===== src/rtl/sclk_gen.sv =====
// Programmable gated serial-clock burst generator with lead/trail edge strobes.
// All logic runs on clk_in; sclk and the strobes are registered together.
module sclk_gen #(
  parameter int unsigned DIV_W = 8,
  parameter int unsigned CNT_W = 6
) (
  input  logic             clk_in,
  input  logic             rst,
  input  logic             start,
  input  logic             abort,
  input  logic [DIV_W-1:0] div,
  input  logic [CNT_W-1:0] n_cycles,
  input  logic             cpol,
  output logic             sclk,
  output logic             lead_stb,
  output logic             trail_stb,
  output logic             busy,
  output logic             done
);

  localparam int unsigned EDGE_W = CNT_W + 1;

  typedef enum logic {
    IDLE = 1'b0,
    RUN  = 1'b1
  } state_t;

  state_t            state;
  logic [DIV_W-1:0]  div_l;
  logic [DIV_W-1:0]  cnt;
  logic [CNT_W-1:0]  n_l;
  logic              cpol_l;
  logic [EDGE_W-1:0] edges;

  logic              div_hit;
  logic [EDGE_W-1:0] edges_nxt;
  logic [EDGE_W-1:0] edges_total;
  logic              last_edge;
  logic              sclk_nxt;

  // Half-period and burst-length bookkeeping; edge target 2*n_l held in CNT_W+1 bits
  always_comb begin
    div_hit     = (cnt == div_l);
    edges_nxt   = edges + EDGE_W'(1);
    edges_total = {n_l, 1'b0};
    last_edge   = (edges_nxt == edges_total);
    sclk_nxt    = ~sclk;
  end

  always_ff @(posedge clk_in) begin
    if (rst) begin
      state     <= IDLE;
      div_l     <= '0;
      n_l       <= '0;
      cpol_l    <= 1'b0;
      cnt       <= '0;
      edges     <= '0;
      sclk      <= 1'b0;
      lead_stb  <= 1'b0;
      trail_stb <= 1'b0;
      busy      <= 1'b0;
      done      <= 1'b0;
    end else begin
      lead_stb  <= 1'b0;
      trail_stb <= 1'b0;
      done      <= 1'b0;
      case (state)
        IDLE: begin
          sclk <= cpol;
          // abort beats start; a zero-length request completes immediately
          if (start && !abort) begin
            if (n_cycles == '0) begin
              done <= 1'b1;
            end else begin
              div_l  <= div;
              n_l    <= n_cycles;
              cpol_l <= cpol;
              cnt    <= '0;
              edges  <= '0;
              state  <= RUN;
              busy   <= 1'b1;
            end
          end
        end
        RUN: begin
          if (abort) begin
            state <= IDLE;
            sclk  <= cpol_l;
            busy  <= 1'b0;
            cnt   <= '0;
            edges <= '0;
          end else if (div_hit) begin
            cnt   <= '0;
            sclk  <= sclk_nxt;
            edges <= edges_nxt;
            if (sclk_nxt != cpol_l) begin
              lead_stb <= 1'b1;
            end else begin
              trail_stb <= 1'b1;
            end
            if (last_edge) begin
              state <= IDLE;
              busy  <= 1'b0;
              done  <= 1'b1;
            end
          end else begin
            cnt <= cnt + DIV_W'(1);
          end
        end
      endcase
    end
  end

endmodule


===== config.mk =====
export PLATFORM = ihp-sg13g2
export DESIGN_NAME = sclk_gen
export DESIGN_NICKNAME = d
export VERILOG_FILES = /design/src/rtl/sclk_gen.sv
export SDC_FILE = /design/constraint.sdc
export NUM_CORES = 1
export LEC_CHECK = 0
export ABC_CLOCK_PERIOD_IN_PS = 1500
export BUFFER_PORTS_ARGS = -buffer_cell sg13g2_buf_2
export CORE_ASPECT_RATIO = 2
export CORE_UTILIZATION = 30
export CTS_BUF_LIST = sg13g2_buf_8
export DETAILED_ROUTE_END_ITERATION = 10
export GPL_TIMING_DRIVEN = 0
export HOLD_SLACK_MARGIN = 0.03
export PLACE_DENSITY_LB_ADDON = 0.1
export RECOVER_POWER = 50
export SKIP_CTS_REPAIR_TIMING = 1
export SLEW_MARGIN = 20
export SYNTH_ARGS = -nofsm -noshare
export SYNTH_HDL_FRONTEND = slang
export SYNTH_SLANG_ARGS = --single-unit

===== constraint.sdc =====
create_clock -name clk_in -period 1.5 [get_ports clk_in]
set_input_delay 0.225 -clock clk_in [delete_from_list [all_inputs] [get_ports clk_in]]
set_output_delay 0.225 -clock clk_in [all_outputs]
set_load 0.05 [all_outputs]

==> reports/metrics.cfg, run 1 <==
[clocking]
clkTransAtPathRegs_ns=0.03
clockBufferDepth=2
clock-sinks=36
htreeDepth=3
cts_tree=built
clk_latency_ns=0.17
cts_buffers=9
cts_root_buf=buf_8

[synthesis]
synth_area_leader_cell=dfrbpq_1
synth_flop_cell=dfrbpq_1
synthesis.area_um2=3720
yosys_warnings=1
synth_top_cells_by_count=nand2_1 (40), dfrbpq_1 (36), a21oi_1 (24)
ys_seq_area_share_pct=47.5
synth_cells=231
post-synth-top-count-cell=nand2_1
synthTopCellsByArea=dfrbpq_1 (47%), nand2_1 (7.8%), xor2_1 (6.3%), a21oi_1 (5.9%), o21ai_1 (3.9%)
yosys.area.top_type_share_pct=47.5
ys_ff_latch=36
syn_avg_cell_area_um2=16.1
synthDistinctLibCells=32

[sta]
hold_slack_ns=0.224
fin_crit_ns=1.38
rsz0062_at_grt=false
setup-violations-final=0
maxSlewViolCount=0
drv_fanout=0
finalCritPeriodShare_pct=92.0
fmax_ghz=0.725
worstMarginPinSlew_ns=0.319
finClkSkew_ns=0.00216
hold_viol=0
timing.slew.headroom_pct=87.3

[detailed_routing]
drtPass1Iterations=4
ant_nets=0
num_vias=1759
drc_errors=0
wl_per_cell_um=25.2
routed_wl_mm=7.81
vias_per_cell=5.67
drtIter0Drc=118

[final_layout]
fillers=817
layout-drive-gt1-share_pct=12.6
antenna_cells=0
syn_to_final_growth_pct=20.4
multi_input_area_um2=1810
stdcell_count=310
seqCellArea_um2=1760
final_util_pct=36.9
finalNetCount=327

[global_routing]
gr-max-usage-layer=Metal2
grt_first_pass_wirelength_mm=12.2
grt_start_max_net_pins=9
grt_pass1_vias=1810
grt_usage_pct=5.49
globalRouteOverflowTotal=0
gr-usage-metal3_pct=6.70
use_metal2_pct=16.3
use_metal4_pct=0
antenna_found_initial=0

[power_and_ir_drop]
power_mw=2.25
ir_drop_mv=4.82
power.leakage_nw=488
pwr_density_cell_nw_per_um2=503

[die]
pin_count=24
num_rows=41
core_um2=12100
die-area_um2=21900
nWellTaps=0
initial_core_util_pct=30.6
die-height_um=192
die_x_um=114

[worst_setup_path]
r2r_start=edges[2]
endpoint=done
cp_max_fo=8
cp-end-kind=register
r2r_setup_slack_ns=0.12
crit_start=edges[2]
crit_type=register to register
required_ns=1.55
ff2ff_path_depth=7
start_kind=register
timing.rr.end=done
critical_path_arrival_ns=1.43

[job]
maxCapViolations=0

[place]
port_buffers=22
place_inst=295
gp_congestion=0.462
place_hpwl_mm=6.24

[worst_hold_path]
min_path_type=input port to register

[status]
outcome=completed

[cell families after synthesis]
group	after synthesis	synth area share, %
buffers and inverters	17	4.20
flip-flops	36	47.5
XOR/XNOR	19	7.42
other	1	0.195
AO/OA/AOI/OAI	54	14.4
AND/OR/NAND/NOR	104	26.4
[cell usage in the layout (no fill, tap or decap), drive strengths merged, types with 6 or more instances in the layout]
cell type / count
tiehi: 36
inv: 13
a21oi: 24
xor2: 16
nor3: 9
nor2b: 6
nand3: 7
a22oi: 6
buf: 48
and2: 7
nand2: 41
o21ai: 16
a21o: 6
dfrbpq: 36
nor2: 9
[per-stage QoR]
stage	setup slack (ns)	TNS [ns]	instance area (µm²)
final	0.120	0	4470
after global routing	0.0145	0	4470
after CTS	-0.0579	-0.200	4450
after detailed placement	-0.210	-1.65	4220
after global placement	-0.0151	-0.0896	4170
after floorplan	0.388	0	3970
[how the worst min path moves through the flow]
stage | startpoint | end | slack [ns] | cells past startpoint
4_1_cts | div[4] | div_l[4] | 0.21 | 3
3_3_place_gp | div_l[1] | div_l[1] | 0.30 | 2
5_1_grt | div[4] | div_l[4] | 0.21 | 3
6_report | div[4] | div_l[4] | 0.22 | 3
3_5_place_dp | n_l[5] | n_l[5] | 0.30 | 2
2_1_floorplan | div_l[0] | div_l[0] | 0.29 | 2
[power breakdown]
part           internal, mW  switching, mW  total (mW)
Combinational        0.0657          0.114       0.180
Clock                 0.448          0.267       0.714
Sequential             1.34         0.0194        1.36
[registers in the layout (all words and copies together) (netlist names)]
name       cells
cpol_l         1
sclk           1
busy           1
n_l            6
edges          7
div_l          8
trail_stb      1
done           1
cnt            8
lead_stb       1
state          1
[routing by layer]
layer / routed length, µm / vias up
Metal1: - / 958
Metal4: 308 / 0
Metal2: 5000 / 774
Metal3: 2500 / 27
Metal5: 0 / -
[area by class of cell]
cell class	count	area share, %
multi-input cells	177	40.5
flip-flops and latches	36	39.4
tie cells	36	5.84
repair buffers	31	5.76
clock buffers	9	4.74
plain buffers	8	2.19
inverters	9	1.09
clock inverters	4	0.487
[worst max-delay path, stage by stage, from the launching register on]
cell      delay (ns)
dfrbpq_1        0.19
buf_8           0.07
buf_1           0.15
nand2_1         0.13
or3_1           0.15
a21o_1          0.12
nor4_2          0.27
a21o_1          0.17
No activity file was read; power rests on OpenSTA's default activity.
==> run 2, diff against run 1 <==
- ABC_CLOCK_PERIOD_IN_PS: 1500 -> 1200
- clock period: 1.5 -> 1.2 ns (I/O delays scaled with it)
==> run 2 against run 1 <==
Net effect:
- largest cell class unchanged
- design area up 6.3%
- first-iteration DRC count fell by 11%
- sequential power rose by 25%
- fmax increased by 12%
- register-to-register slack worse by 0.15 ns
- clock skew barely moved
- global-route usage did not move
- clock power rose by 26%
- power increased by 27%
- the flow now finishes with violations (negative setup slack)
==> reports/metrics.cfg, run 2 (same netlist as run 1, synthesis figures left out) <==
[status]
outcome=finished with violations
violations=negative setup slack

[sta]
rsz0062_at_grt=true
setup-violations-final=1
hold_viol=0
fin_ws_ns=-0.0314
drv_fanout=0
fin_tns_setup_ns=-0.0314
maxSlewViolCount=0
fin_crit_ns=1.23
worstMarginPinSlew_ns=0.257
finClkSkew_ns=0.00228
finalCritPeriodShare_pct=103
timing.slew.headroom_pct=89.8
fmax_ghz=0.812

[clocking]
cts_buffers=9
htreeDepth=3
clk_latency_ns=0.17
clockBufferDepth=2
clkTransAtPathRegs_ns=0.03
cts_root_buf=buf_8
cts_tree=built
clock-sinks=36

[final_layout]
final_cell_mix=nand2_1 (39), tiehi (36), buf_1 (32)
fillers=809
antenna_cells=0
reg.largest.list=cnt (8), div_l (8), edges (7)
layout-drive-gt1-share_pct=19.8
syn_to_final_growth_pct=28.0
finalNetCount=350
final_common_cell=nand2_1

[place]
port_buffers=22
place_hpwl_mm=6.24
gp_congestion=0.462

[global_routing]
globalRouteOverflowTotal=0
grt_start_max_net_pins=9
antenna_found_initial=0
grt_first_pass_wirelength_mm=12.2
grt_pass1_vias=1810
grt_usage_pct=5.49

[worst_hold_path]
min_path_type=input port to register
worstHoldStart=div[4]

[power_and_ir_drop]
ir_drop_mv=6.02
pwr_density_cell_nw_per_um2=599
power_mw=2.85
power.leakage_nw=475

[die]
nWellTaps=0
die_x_um=114
initial_core_util_pct=30.6
core_um2=12100
die-area_um2=21900
num_rows=41
pin_count=24
die-height_um=192

[worst_setup_path]
cp_max_fo=3
cp-end-kind=register
crit_start=edges[2]
required_ns=1.25
crit_type=register to register
critical_path_arrival_ns=1.28
start_kind=register
r2r_start=edges[2]

[detailed_routing]
num_vias=1835
wl_per_cell_um=24.2
drtIter0Drc=105
drc_errors=0
vias_per_cell=5.51
ant_nets=0
routed_wl_mm=8.07
drtPass1Iterations=4

[job]
maxCapViolations=0

==> run 2: changes by cell type in the layout (fill, tap and decap cells not counted), moves of 2 or more <==
| cell | change |
|---|---|
| buf_1 | +14 |
| buf_4 | +2 |
| buf_2 | +5 |
| dfrbpq_2 | +13 |
| dfrbpq_1 | -13 |
==> run 2: area by class of cell <==
class / count / area [µm²] / area share, %
Buffer: 8 / 98.0 / 2.06
Clock inverter: 4 / 21.8 / 0.458
Sequential cell: 36 / 1790 / 37.6
Multi-Input combinational cell: 177 / 1830 / 38.4
Tie cell: 36 / 261 / 5.49
Inverter: 9 / 49.0 / 1.03
Timing Repair Buffer: 54 / 503 / 10.6
Clock buffer: 9 / 212 / 4.46
==> run 2: final timing paths <==
check             cells past startpoint  slack (ns)       end
setup / recovery                      7       -0.03      done
setup reg to reg                      7       -0.03      done
hold reg to reg                       2        0.31    n_l[5]
hold / removal                        3        0.18  div_l[4]
==> run 2: critical path: stages (launching register included) <==
cell	delay, ns
dfrbpq_2	0.19
buf_8	0.07
and4_1	0.19
nand3_1	0.14
xnor2_1	0.15
nor4_2	0.13
buf_2	0.13
a21o_1	0.11
==> run 2: layer usage <==
layer	routed length [µm]	global-route usage (%)	vias up
Metal3	2520	6.70	34
Metal2	5340	16.3	795
Metal4	206	0	0
Metal1	-	-	1006
Metal5	0	0	-
==> run 2: metrics by stage <==
stage | hold WS, ns | instance area, µm² | util (%) | worst slack, ns | std cells
3_3_place_gp | 0.299 | 4170 | 34.4 | -0.270 | 288
3_5_place_dp | 0.303 | 4220 | 34.8 | -0.465 | 295
6_report | 0.178 | 4760 | 39.2 | -0.0314 | 333
5_1_grt | 0.168 | 4760 | 39.2 | -0.0919 | 333
4_1_cts | 0.167 | 4450 | 36.7 | -0.358 | 308
2_1_floorplan | 0.285 | 3970 | - | 0.0996 | 266
==> run 2: power by group <==
group          internal [mW]  switching (mW)  total [mW]
registers               1.68          0.0240        1.70
logic                 0.0996           0.151       0.251
clock network          0.560           0.338       0.898
total                   2.34           0.513        2.85
